$ cat config.mk
export PLATFORM = asap7
export DESIGN_NAME = dig_ct_arb_seq
export DESIGN_NICKNAME = d
export VERILOG_FILES = /design/src/rtl/dig_ct_arb_seq.sv
export SDC_FILE = /design/constraint.sdc
export NUM_CORES = 1
export LEC_CHECK = 0
export BUFFER_PORTS_ARGS = -buffer_cell BUFx2_ASAP7_75t_R
export CORE_ASPECT_RATIO = 0.9
export CORE_UTILIZATION = 30
export CORNER = TC
export CTS_BUF_LIST = BUFx16f_ASAP7_75t_R
export DETAILED_ROUTE_END_ITERATION = 16
export SYNTH_ARGS = -nofsm -noshare
export SYNTH_HDL_FRONTEND = slang
export SYNTH_SLANG_ARGS = --single-unit
$ cat constraint.sdc
# times in ps, capacitances in fF
create_clock -name CLK -period 220 [get_ports CLK]
set_input_delay 44 -clock CLK [delete_from_list [all_inputs] [get_ports CLK]]
set_output_delay 44 -clock CLK [all_outputs]
set_load 1 [all_outputs]
$ cat src/rtl/dig_ct_arb_seq.sv
// Two-requester round-robin sequencer in front of a shared registered logic cell.
// Optional completion counters are built only when DIG_CT_ARB_STATS_EN is defined.
module dig_ct_arb_seq #(
  parameter int CNT_W = 8
) (
  input  logic             CLK,
  input  logic             RST,
  input  logic             REQ0,
  input  logic [4:0]       DIN0,
  output logic             GNT0,
  input  logic             REQ1,
  input  logic [4:0]       DIN1,
  output logic             GNT1,
  output logic [4:0]       CELL_IN,
  input  logic [2:0]       CELL_OUT,
  output logic             RSP_VLD,
  input  logic             RSP_RDY,
  output logic             RSP_ID,
  output logic [2:0]       RSP_DATA,
  output logic             BUSY,
  output logic [CNT_W-1:0] CNT0,
  output logic [CNT_W-1:0] CNT1
);

  typedef enum logic [1:0] {
    IDLE   = 2'd0,
    DRIVE  = 2'd1,
    SAMPLE = 2'd2,
    RESP   = 2'd3
  } state_t;

  state_t     state_q, state_d;
  logic       last_q;   // 1: requester 1 was served last, so requester 0 wins a tie
  logic       owner_q;
  logic [4:0] cell_in_q;
  logic       rsp_vld_q;
  logic       rsp_id_q;
  logic [2:0] rsp_data_q;
  logic       gnt0, gnt1;

  always_ff @(posedge CLK) begin
    if (RST) state_q <= IDLE;
    else     state_q <= state_d;
  end

  // NOTE: every output of this block gets a default first so no latch is inferred.
  always_comb begin
    state_d = state_q;
    gnt0    = 1'b0;
    gnt1    = 1'b0;
    case (state_q)
      IDLE: begin
        if (!RST) begin
          if (REQ0 && (!REQ1 || last_q)) gnt0 = 1'b1;
          else if (REQ1)                 gnt1 = 1'b1;
        end
        if (gnt0 || gnt1) state_d = DRIVE;
      end
      DRIVE:   state_d = SAMPLE;
      SAMPLE:  state_d = RESP;
      RESP:    if (RSP_RDY) state_d = IDLE;
      default: state_d = IDLE;
    endcase
  end

  always_ff @(posedge CLK) begin
    if (RST) begin
      last_q     <= 1'b1;
      owner_q    <= 1'b0;
      cell_in_q  <= '0;
      rsp_vld_q  <= 1'b0;
      rsp_id_q   <= 1'b0;
      rsp_data_q <= '0;
    end else begin
      case (state_q)
        IDLE: begin
          if (gnt0 || gnt1) begin
            cell_in_q <= gnt1 ? DIN1 : DIN0;
            owner_q   <= gnt1;
            last_q    <= gnt1;
          end
        end
        SAMPLE: begin
          rsp_data_q <= CELL_OUT;
          rsp_id_q   <= owner_q;
          rsp_vld_q  <= 1'b1;
        end
        RESP: begin
          if (RSP_RDY) rsp_vld_q <= 1'b0;
        end
        default: ;
      endcase
    end
  end

`ifdef DIG_CT_ARB_STATS_EN
  localparam logic [CNT_W-1:0] CNT_MAX = {CNT_W{1'b1}};

  logic [CNT_W-1:0] cnt0_q, cnt1_q;
  logic             accept;

  assign accept = (state_q == RESP) && RSP_RDY;

  // Counters saturate rather than wrap.
  always_ff @(posedge CLK) begin
    if (RST) begin
      cnt0_q <= '0;
      cnt1_q <= '0;
    end else if (accept) begin
      if (!owner_q && cnt0_q != CNT_MAX) cnt0_q <= cnt0_q + CNT_W'(1);
      if ( owner_q && cnt1_q != CNT_MAX) cnt1_q <= cnt1_q + CNT_W'(1);
    end
  end

  assign CNT0 = cnt0_q;
  assign CNT1 = cnt1_q;
`else
  assign CNT0 = '0;
  assign CNT1 = '0;
`endif

  assign GNT0     = gnt0;
  assign GNT1     = gnt1;
  assign CELL_IN  = cell_in_q;
  assign RSP_VLD  = rsp_vld_q;
  assign RSP_ID   = rsp_id_q;
  assign RSP_DATA = rsp_data_q;
  assign BUSY     = (state_q != IDLE);

endmodule

==> impl_metrics.prom, run 1 <==
# TYPE chip_impl_metric gauge
chip_impl_metric{name="numClockSinks",unit=""} 14
chip_impl_metric{name="grt_usage",unit=""} 0.0477
chip_impl_metric{name="placeableCoreArea",unit="um^2"} 39.5
chip_impl_metric{name="placed_cells",unit=""} 179
chip_impl_metric{name="drt_first_iter_violations",unit=""} 6
chip_impl_metric{name="worst_clock_skew",unit="ps"} 0.930
chip_impl_info{name="yosysMostFrequentCell",value="BUFx2_ASAP7_75t_R"} 1
chip_impl_metric{name="clock_path_buffers",unit=""} 2
chip_impl_metric{name="postLayoutSetupSlackWorst",unit="ps"} -7.71
chip_impl_metric{name="total_power",unit="mW"} 0.281
chip_impl_metric{name="fin_cells",unit=""} 188
chip_impl_metric{name="max-cap-violations",unit=""} 0
chip_impl_metric{name="yosysTopAreaCellShare",unit=""} 0.337
chip_impl_metric{name="grt_start_max_net_pins",unit=""} 13
chip_impl_metric{name="timing.final.crit_share",unit=""} 1.04
chip_impl_metric{name="route.detailed.vias_per_inst",unit=""} 5.08
chip_impl_metric{name="clkLatencyLatePin",unit="ps"} 35
chip_impl_metric{name="nFillCells",unit=""} 211
chip_impl_metric{name="ys_types",unit=""} 22
chip_impl_metric{name="rows",unit=""} 22
chip_impl_metric{name="critPathMaxFanout",unit=""} 4
chip_impl_info{name="timing.hold.worst.class",value="in -> reg"} 1
chip_impl_metric{name="post_drt_wl_per_cell",unit="um"} 1.36
chip_impl_metric{name="synth_area",unit="um^2"} 12.1
chip_impl_metric{name="worst_ir_drop_vdd",unit="V"} 0.00649
chip_impl_metric{name="final_max_slew_viol_count",unit=""} 0
chip_impl_info{name="unrepaired_setup_endpoints_after_global_routing",value="true"} 1
chip_impl_metric{name="floorplan.die_area",unit="um^2"} 69.9
chip_impl_info{name="critical_path.startpoint_type",value="flop"} 1
chip_impl_info{name="netlist_top_cells_area",value="DFFHQNx1_ASAP7_75t_R, BUFx2_ASAP7_75t_R, OA211x2_ASAP7_75t_R"} 1
chip_impl_metric{name="num_io_pins",unit=""} 47
chip_impl_metric{name="die_w",unit="um"} 8.70
chip_impl_metric{name="post_synth_inst_count",unit=""} 103
chip_impl_metric{name="timing.reg2reg.setup_slack",unit="ps"} 12
chip_impl_metric{name="globalplace.congestion",unit=""} 0.499
chip_impl_metric{name="clock_pin_transition_on_the_worst_setup_and_hold_timing_paths",unit="ps"} 9
chip_impl_metric{name="critical_path_arrival",unit="ps"} 184
chip_impl_metric{name="floorplan.die.height",unit="um"} 8.03
chip_impl_metric{name="worst_pin_slew",unit="ps"} 54.0
chip_impl_metric{name="slew-limit-headroom",unit=""} 0.831
chip_impl_metric{name="timing.final.hold_violations",unit=""} 0
chip_impl_metric{name="post-dp-hpwl",unit="um"} 207
chip_impl_info{name="failed_checks",value="setup timing"} 1
chip_impl_metric{name="via_count",unit=""} 955
chip_impl_metric{name="htree_num_levels",unit=""} 1
chip_impl_info{name="synth.largest_area_cell",value="DFFHQNx1_ASAP7_75t_R"} 1
chip_impl_metric{name="fin_util",unit=""} 0.424
chip_impl_metric{name="static_power_due_to_leakage",unit="nW"} 15.0
chip_impl_info{name="end_kind",value="output port"} 1
chip_impl_metric{name="syn_area_per_cell",unit="um^2"} 0.118
chip_impl_info{name="synth_flop_cell",value="DFFHQNx1_ASAP7_75t_R"} 1
chip_impl_metric{name="number_of_buffer_cells_added_on_primary_ports",unit=""} 30
chip_impl_metric{name="nets",unit=""} 163
chip_impl_metric{name="detailedRoute.firstPassIterationCount",unit=""} 2
chip_impl_info{name="timing.setup.critical_path_class",value="reg -> out"} 1
chip_impl_metric{name="setup-violations-final",unit=""} 1
chip_impl_info{name="run_status",value="finished, violations left"} 1
chip_impl_metric{name="drive_above_1_share",unit=""} 0.458
chip_impl_metric{name="holdBufCountCts",unit=""} 0
chip_impl_metric{name="grt_pass1_vias",unit=""} 986
chip_impl_metric{name="antennaDiodeCount",unit=""} 0
chip_impl_metric{name="cts-buffers-inserted",unit=""} 3
chip_impl_metric{name="place_worst_setup_slack",unit="ps"} 13.8
chip_impl_metric{name="postSynth.asyncResetShare",unit=""} 0
chip_impl_metric{name="power.density_cell_area",unit="nW/um^2"} 16800
chip_impl_info{name="cts_tree",value="built"} 1
chip_impl_metric{name="ys.warnings.count",unit=""} 1
chip_impl_metric{name="wirelength",unit="um"} 255
chip_impl_metric{name="floorplan.initialDensity",unit=""} 0.307
chip_impl_metric{name="whs",unit="ps"} 28.9
chip_impl_metric{name="route.detailed.drc",unit=""} 0
chip_impl_metric{name="synth-seq-cells",unit=""} 14
chip_impl_metric{name="drt.antenna.violating_nets",unit=""} 0
chip_impl_info{name="synth_common_cells",value="BUFx2_ASAP7_75t_R, DFFHQNx1_ASAP7_75t_R, INVx1_ASAP7_75t_R"} 1
chip_impl_metric{name="cp.required",unit="ps"} 176
chip_impl_metric{name="ys_seq_area_frac",unit=""} 0.337
chip_impl_metric{name="grt_pass1_wl",unit="um"} 433
chip_impl_metric{name="synthToLayoutAreaGrowth",unit="%"} 38.0
chip_impl_metric{name="maximum_clock_rate",unit="MHz"} 4390
chip_impl_info{name="clock-root-buffer",value="BUFx16f_ASAP7_75t_R"} 1
chip_impl_metric{name="grt_overflow_total",unit=""} 0
chip_impl_metric{name="fin_crit",unit="ps"} 228
==> sequential cells by signal, summed over array words and instances, names as in the netlist <==
name,cells
CELL_IN,5
owner_q,1
RSP_VLD,1
state_q,2
RSP_DATA,3
RSP_ID,1
last_q,1
==> final cells by class <==
cell class	instances	area [um^2]	area share
multi-input combinational	52	5.55	0.332
sequential	14	4.08	0.244
timing repair buffer	43	3.41	0.204
tap	44	1.28	0.0767
clock buffer	3	0.962	0.0575
tie	16	0.700	0.0418
inverter	15	0.685	0.0409
clock inverter	1	0.0583	0.00348
==> logic make-up after synthesis <==
| kind of cell | count (synthesis) | share of synthesized area |
|---|---|---|
| buffers and inverters | 36 | 0.202 |
| and+or+nand+nor | 27 | 0.234 |
| DFF | 14 | 0.337 |
| other | 1 | 0.00361 |
| AOI/OAI and AO/OA | 25 | 0.224 |
==> critical path: stages, from the launching register on <==
cell                  delay [ps]
DFFHQNx1_ASAP7_75t_R          67
NAND2x2_ASAP7_75t_R           23
OR2x6_ASAP7_75t_R             26
NOR2x2_ASAP7_75t_R            11
BUFx3_ASAP7_75t_R             20
==> routing by layer <==
layer / vias to the layer above / wire, um / GRT usage
M3: 82 / 97 / 0.0785
M7: - / 0 / 0
M1: 392 / - / -
M5: 0 / 12 / 0.0140
M4: 20 / 46 / 0.0478
M6: 0 / 0 / 0
M2: 461 / 98 / 0.0972
==> placed cells by master (no fill, tap or decap) <==
cell type	synthesis	routed
NAND2x2_ASAP7_75t_R	1	1
BUFx3_ASAP7_75t_R	1	14
BUFx16f_ASAP7_75t_R	0	3
BUFx2_ASAP7_75t_R	17	28
TIELOx1_ASAP7_75t_R	1	16
DFFHQNx1_ASAP7_75t_R	14	14
AND3x1_ASAP7_75t_R	1	1
INVx1_ASAP7_75t_R	14	14
OA211x2_ASAP7_75t_R	9	9
OR3x1_ASAP7_75t_R	7	7
OA21x2_ASAP7_75t_R	4	4
OAI21x1_ASAP7_75t_R	6	6
AND2x2_ASAP7_75t_R	1	1
BUFx6f_ASAP7_75t_R	3	1
OR2x6_ASAP7_75t_R	1	1
OR4x1_ASAP7_75t_R	5	5
NOR2x1_ASAP7_75t_R	2	2
NAND2x1_ASAP7_75t_R	7	7
AO21x1_ASAP7_75t_R	5	5
AOI21x1_ASAP7_75t_R	1	1
NOR2x2_ASAP7_75t_R	1	1
INVx3_ASAP7_75t_R	1	1
AND5x2_ASAP7_75t_R	1	1
INVx2_ASAP7_75t_R	0	1
==> metrics by stage <==
stage	TNS (ps)	cell area [um^2]
floorplan	0	12.8
global placement	0	15.3
detailed placement	0	15.3
CTS	-9.95	16.7
global route	-15.7	16.7
finish	-7.71	16.7
==> power by group <==
group          internal, mW  total, mW  switching (mW)
sequential           0.0864     0.0907         0.00431
clock                0.0953      0.129          0.0340
combinational        0.0325     0.0605          0.0280
==> what timing repair did <==
item	CTS	global route
resized for setup	2	0
pin swaps	5	1
setup buffers	5	0
gates cloned	0	0
setup endpoints to repair	2	3
==> worst paths after layout <==
path | from | to | cells past startpoint
setup / recovery | state_q[0] | GNT1 | 4
hold / removal | RST | RSP_VLD | 2
setup reg to reg | state_q[0] | CELL_IN[0] | 5
hold reg to reg | RSP_VLD | RSP_VLD | 2
Power figures use the tool's default switching activity.
==> run 2, diff against run 1 <==
GPL_TIMING_DRIVEN = 0   (was not set)
==> impl_metrics.prom, run 2 (same netlist as run 1, synthesis figures left out) <==
# TYPE chip_impl_metric gauge
chip_impl_metric{name="fin_crit",unit="ps"} 225
chip_impl_metric{name="setup-violations-final",unit=""} 2
chip_impl_info{name="critical_path.startpoint_type",value="flop"} 1
chip_impl_metric{name="route.detailed.drc",unit=""} 0
chip_impl_metric{name="detailedRoute.firstPassIterationCount",unit=""} 2
chip_impl_metric{name="clkLatencyLatePin",unit="ps"} 35
chip_impl_metric{name="grt_usage",unit=""} 0.0502
chip_impl_metric{name="via_count",unit=""} 1043
chip_impl_metric{name="worst_pin_slew",unit="ps"} 48.6
chip_impl_metric{name="drt_first_iter_violations",unit=""} 2
chip_impl_metric{name="grt_start_max_net_pins",unit=""} 11
chip_impl_metric{name="drt.antenna.violating_nets",unit=""} 0
chip_impl_metric{name="floorplan.die.height",unit="um"} 8.03
chip_impl_metric{name="numClockSinks",unit=""} 14
chip_impl_metric{name="drive_above_1_share",unit=""} 0.516
chip_impl_metric{name="multi_input_comb_area",unit="um^2"} 5.55
chip_impl_info{name="clock-root-buffer",value="BUFx16f_ASAP7_75t_R"} 1
chip_impl_metric{name="worst_clock_skew",unit="ps"} 1.12
chip_impl_metric{name="maximum_clock_rate",unit="MHz"} 4450
chip_impl_metric{name="grt_pass1_wl",unit="um"} 448
chip_impl_info{name="layout_common_cells",value="BUFx2_ASAP7_75t_R, TIELOx1_ASAP7_75t_R, BUFx3_ASAP7_75t_R"} 1
chip_impl_metric{name="slew-limit-headroom",unit=""} 0.848
chip_impl_metric{name="final_max_slew_viol_count",unit=""} 0
chip_impl_metric{name="route.detailed.vias_per_inst",unit=""} 5.09
chip_impl_metric{name="cts-buffers-inserted",unit=""} 3
chip_impl_info{name="end_kind",value="output port"} 1
chip_impl_metric{name="number_of_buffer_cells_added_on_primary_ports",unit=""} 28
chip_impl_metric{name="max_ffs_per_register",unit=""} 5
chip_impl_metric{name="cp.required",unit="ps"} 176
chip_impl_metric{name="post_drt_wl_per_cell",unit="um"} 1.37
chip_impl_metric{name="fin_cells",unit=""} 205
chip_impl_metric{name="timing.reg2reg.setup_slack",unit="ps"} 4
chip_impl_metric{name="critPathMaxFanout",unit=""} 4
chip_impl_info{name="timing.hold.worst.class",value="in -> reg"} 1
chip_impl_metric{name="synthToLayoutAreaGrowth",unit="%"} 49.6
chip_impl_metric{name="nets",unit=""} 181
chip_impl_metric{name="floorplan.die_area",unit="um^2"} 69.9
chip_impl_metric{name="placed_cells",unit=""} 190
chip_impl_metric{name="nFillCells",unit=""} 238
chip_impl_metric{name="timing.final.hold_violations",unit=""} 0
chip_impl_metric{name="clock_path_buffers",unit=""} 2
chip_impl_info{name="unrepaired_setup_endpoints_after_global_routing",value="true"} 1
chip_impl_metric{name="max-cap-violations",unit=""} 0
chip_impl_metric{name="power.density_cell_area",unit="nW/um^2"} 15600
chip_impl_metric{name="floorplan.initialDensity",unit=""} 0.307
chip_impl_metric{name="worst_ir_drop_vdd",unit="V"} 0.00451
chip_impl_metric{name="critical_path_arrival",unit="ps"} 181
chip_impl_metric{name="static_power_due_to_leakage",unit="nW"} 17.7
chip_impl_metric{name="grt_overflow_total",unit=""} 0
chip_impl_metric{name="worst_r2r_path_depth",unit=""} 6
chip_impl_metric{name="htree_num_levels",unit=""} 1
chip_impl_metric{name="whs_path_depth",unit=""} 2
chip_impl_info{name="failed_checks",value="setup timing"} 1
chip_impl_metric{name="globalplace.congestion",unit=""} 0.499
chip_impl_metric{name="grt_pass1_vias",unit=""} 993
chip_impl_metric{name="postLayoutSetupSlackWorst",unit="ps"} -4.80
chip_impl_metric{name="fin_setup_tns",unit="ps"} -5.34
chip_impl_info{name="timing.setup.critical_path_class",value="reg -> out"} 1
chip_impl_info{name="cts_tree",value="built"} 1
chip_impl_metric{name="rows",unit=""} 22
chip_impl_metric{name="timing.final.crit_share",unit=""} 1.02
chip_impl_metric{name="sequential_cell_area",unit="um^2"} 4.08
chip_impl_metric{name="placeableCoreArea",unit="um^2"} 39.5
chip_impl_metric{name="post-dp-hpwl",unit="um"} 207
chip_impl_metric{name="die_w",unit="um"} 8.70
chip_impl_info{name="run_status",value="finished, violations left"} 1
chip_impl_metric{name="num_io_pins",unit=""} 47
chip_impl_metric{name="antennaDiodeCount",unit=""} 0
chip_impl_metric{name="wirelength",unit="um"} 280
chip_impl_info{name="final_common_cell",value="BUFx2_ASAP7_75t_R"} 1
chip_impl_metric{name="clock_pin_transition_on_the_worst_setup_and_hold_timing_paths",unit="ps"} 8
[run 2: changes by cell type in the layout (fill, tap and decap cells not counted)]
cell                delta
BUFx3_ASAP7_75t_R      +1
BUFx2_ASAP7_75t_R     +15
INVx2_ASAP7_75t_R      -1
BUFx6f_ASAP7_75t_R     +2
[run 2: final timing paths]
path,start,to
hold reg to reg,RSP_VLD,RSP_VLD
hold / removal,RST,RSP_VLD
setup reg to reg,last_q,CELL_IN[4]
setup / recovery,state_q[0],GNT1
[run 2: layout make-up]
class | instances | share of cell area
Tap cell | 44 | 0.0707
Timing Repair Buffer | 41 | 0.180
Clock buffer | 3 | 0.0530
Multi-Input combinational cell | 52 | 0.306
Inverter | 15 | 0.0378
Sequential cell | 14 | 0.225
Buffer | 20 | 0.0892
Tie cell | 16 | 0.0386
[run 2: layer usage]
layer	vias up	wire, um	global-route usage
M1	427	-	-
M2	516	120	0.111
M3	79	107	0.0790
M4	21	37	0.0373
M5	0	14	0.0225
M6	0	0	0
M7	-	0	0
[run 2: critical path, stage by stage (launching register included)]
cell and delay [ps]:
DFFHQNx1_ASAP7_75t_R 51, BUFx6f_ASAP7_75t_R 23, NAND2x2_ASAP7_75t_R 14, OR2x6_ASAP7_75t_R 25, NOR2x2_ASAP7_75t_R 11, BUFx3_ASAP7_75t_R 20
[run 2: report_power, final]
group          switching (mW)  total [mW]  internal [mW]
registers             0.00393      0.0904         0.0864
logic                  0.0303      0.0685         0.0382
clock network          0.0304       0.125         0.0941
[run 2: what timing repair did]
item / in CTS / in global routing
hold buffers: 0 / 0
pin swaps: 3 / 2
gates resized for setup: 3 / 0
setup buffers: 8 / 5
setup endpoints to repair: 2 / 2
[run 2: per-stage QoR]
| step | instance area (um^2) | util | total power, mW | hold slack (ps) | worst slack, ps |
|---|---|---|---|---|---|
| 6_report | 18.2 | 0.460 | 0.283 | 22.4 | -4.80 |
| 5_1_grt | 18.2 | 0.460 | 0.292 | 23.9 | -8.71 |
| 4_1_cts | 17.9 | 0.453 | 0.283 | 21.6 | -10.9 |
| 3_5_place_dp | 16.1 | 0.408 | 0.152 | 59.6 | -3.38 |
| 3_3_place_gp | 16.1 | 0.408 | 0.151 | 59.1 | -1.21 |
| 2_1_floorplan | 12.8 | - | 0.136 | 57.0 | 25.6 |
==> run 3, diff against run 2 <==
clock period = 250 ps   (was 220 ps; I/O delays follow)
==> impl_metrics.prom, run 3 (same netlist as run 1, synthesis figures left out) <==
# TYPE chip_impl_metric gauge
chip_impl_metric{name="numClockSinks",unit=""} 14
chip_impl_metric{name="route.detailed.vias_per_inst",unit=""} 5.16
chip_impl_info{name="final_common_cell",value="BUFx2_ASAP7_75t_R"} 1
chip_impl_info{name="timing.setup.critical_path_class",value="reg -> out"} 1
chip_impl_metric{name="grt_overflow_total",unit=""} 0
chip_impl_info{name="timing.hold.worst.class",value="in -> reg"} 1
chip_impl_metric{name="floorplan.initialDensity",unit=""} 0.307
chip_impl_metric{name="nets",unit=""} 177
chip_impl_metric{name="clock_path_buffers",unit=""} 2
chip_impl_metric{name="place_worst_setup_slack",unit="ps"} 20.6
chip_impl_info{name="cpMaxStageDelayCell",value="DFFHQNx1_ASAP7_75t_R"} 1
chip_impl_metric{name="fin_crit",unit="ps"} 243
chip_impl_metric{name="postLayoutSetupSlackWorst",unit="ps"} 7.24
chip_impl_metric{name="htree_num_levels",unit=""} 1
chip_impl_metric{name="fin_util",unit=""} 0.451
chip_impl_metric{name="drt_first_iter_violations",unit=""} 9
chip_impl_metric{name="route.detailed.drc",unit=""} 0
chip_impl_metric{name="grt_usage",unit=""} 0.0490
chip_impl_metric{name="post-dp-hpwl",unit="um"} 207
chip_impl_metric{name="critPathMaxFanout",unit=""} 3
chip_impl_metric{name="grt_start_max_net_pins",unit=""} 11
chip_impl_metric{name="floorplan.die.height",unit="um"} 8.03
chip_impl_metric{name="worst_pin_slew",unit="ps"} 58.4
chip_impl_metric{name="critical_path_arrival",unit="ps"} 193
chip_impl_metric{name="final_max_slew_viol_count",unit=""} 0
chip_impl_info{name="layout_common_cells",value="BUFx2_ASAP7_75t_R, TIELOx1_ASAP7_75t_R, DFFHQNx1_ASAP7_75t_R, INVx1_ASAP7_75t_R, BUFx3_ASAP7_75t_R"} 1
chip_impl_metric{name="power.density_cell_area",unit="nW/um^2"} 13900
chip_impl_info{name="worstPathCellList",value="NAND2x1 > AND5x2 > BUFx6f > BUFx2"} 1
chip_impl_metric{name="fin_setup_tns",unit="ps"} 0
chip_impl_info{name="unrepaired_setup_endpoints_after_global_routing",value="false"} 1
chip_impl_metric{name="via_count",unit=""} 1037
chip_impl_metric{name="synthToLayoutAreaGrowth",unit="%"} 46.6
chip_impl_metric{name="post_drt_wl_per_cell",unit="um"} 1.37
chip_impl_info{name="run_status",value="complete, no violations"} 1
chip_impl_metric{name="wirelength",unit="um"} 275
chip_impl_metric{name="placeableCoreArea",unit="um^2"} 39.5
chip_impl_metric{name="globalplace.congestion",unit=""} 0.499
chip_impl_info{name="end_kind",value="output port"} 1
chip_impl_metric{name="setup-violations-final",unit=""} 0
chip_impl_metric{name="number_of_buffer_cells_added_on_primary_ports",unit=""} 28
chip_impl_metric{name="drt.antenna.violating_nets",unit=""} 0
chip_impl_metric{name="timing.final.crit_share",unit=""} 0.971
chip_impl_metric{name="maximum_clock_rate",unit="MHz"} 4120
chip_impl_metric{name="whs",unit="ps"} 27.8
chip_impl_metric{name="num_io_pins",unit=""} 47
chip_impl_metric{name="detailedRoute.firstPassIterationCount",unit=""} 2
chip_impl_metric{name="antennaDiodeCount",unit=""} 0
chip_impl_metric{name="drive_above_1_share",unit=""} 0.503
chip_impl_metric{name="cp_slowest_stage_delay",unit="ps"} 60
chip_impl_metric{name="worst_ir_drop_vdd",unit="V"} 0.00392
chip_impl_metric{name="timing.final.hold_violations",unit=""} 0
chip_impl_metric{name="total_power",unit="mW"} 0.247
chip_impl_metric{name="static_power_due_to_leakage",unit="nW"} 17.1
chip_impl_metric{name="clkLatencyLatePin",unit="ps"} 35
chip_impl_metric{name="rows",unit=""} 22
chip_impl_metric{name="worst_clock_skew",unit="ps"} 0.911
chip_impl_metric{name="clock_pin_transition_on_the_worst_setup_and_hold_timing_paths",unit="ps"} 8
chip_impl_metric{name="max-cap-violations",unit=""} 0
chip_impl_metric{name="timing.critical_path.buf_inv",unit=""} 2
chip_impl_info{name="cts_tree",value="built"} 1
chip_impl_metric{name="cts-buffers-inserted",unit=""} 3
chip_impl_metric{name="grt_pass1_wl",unit="um"} 440
chip_impl_info{name="critical-path-top-delay-family",value="simple AND/OR/NAND/NOR gates"} 1
chip_impl_info{name="critical_path.startpoint_type",value="flop"} 1
chip_impl_metric{name="floorplan.die_area",unit="um^2"} 69.9
chip_impl_metric{name="max_ffs_per_register",unit=""} 5
chip_impl_metric{name="slew-limit-headroom",unit=""} 0.817
chip_impl_metric{name="die_w",unit="um"} 8.70
chip_impl_metric{name="cp.required",unit="ps"} 200
chip_impl_info{name="clock-root-buffer",value="BUFx16f_ASAP7_75t_R"} 1
chip_impl_metric{name="holdBufCountCts",unit=""} 0
chip_impl_metric{name="grt_pass1_vias",unit=""} 991
[run 3: cell count changes in the layout (fill, tap and decap cells not counted), sizes merged]
cell / delta
BUF: -4
[run 3: final cells by class]
class	instances	area (um^2)
clock buffer	3	0.962
buffer	21	1.76
sequential	14	4.08
tap	44	1.28
inverter	15	0.685
tie	16	0.700
multi-input combinational	52	5.55
timing repair buffer	36	2.76
fill	231	21.7
[run 3: routing by layer]
layer | share of wire | up-vias | global-route usage | routed length [um]
M4 | 0.15 | 27 | 0.0368 | 40
M5 | 0.058 | 0 | 0.0225 | 16
M6 | 0 | 0 | 0 | 0
M1 | - | 419 | - | -
M3 | 0.39 | 85 | 0.0790 | 106
M7 | 0 | - | 0 | 0
M2 | 0.41 | 506 | 0.106 | 112
[run 3: stage by stage]
stage,std cells,area (um^2)
2_1_floorplan,118,12.8
3_3_place_gp,190,16.1
3_5_place_dp,190,16.1
4_1_cts,197,17.4
5_1_grt,201,17.8
6_report,201,17.8
[run 3: report_power, final]
part / switching (mW) / internal (mW) / total, mW
clock network: 0.0273 / 0.0828 / 0.110
logic: 0.0258 / 0.0316 / 0.0574
registers: 0.00363 / 0.0761 / 0.0797
total: 0.0567 / 0.190 / 0.247
[run 3: worst paths after layout]
check | from | end | slack [ps] | cells past startpoint
hold / removal | RST | RSP_VLD | 28 | 2
setup / recovery | last_q | GNT0 | 7 | 4
setup reg to reg | last_q | CELL_IN[4] | 35 | 6
hold reg to reg | RSP_VLD | RSP_VLD | 67 | 2
[run 3: what timing repair did]
action | CTS | global route
pin swaps | 2 | 0
gates cloned | 0 | 0
endpoints found under the setup margin | 2 | 1
resized for setup | 0 | 1
setup buffers | 4 | 4
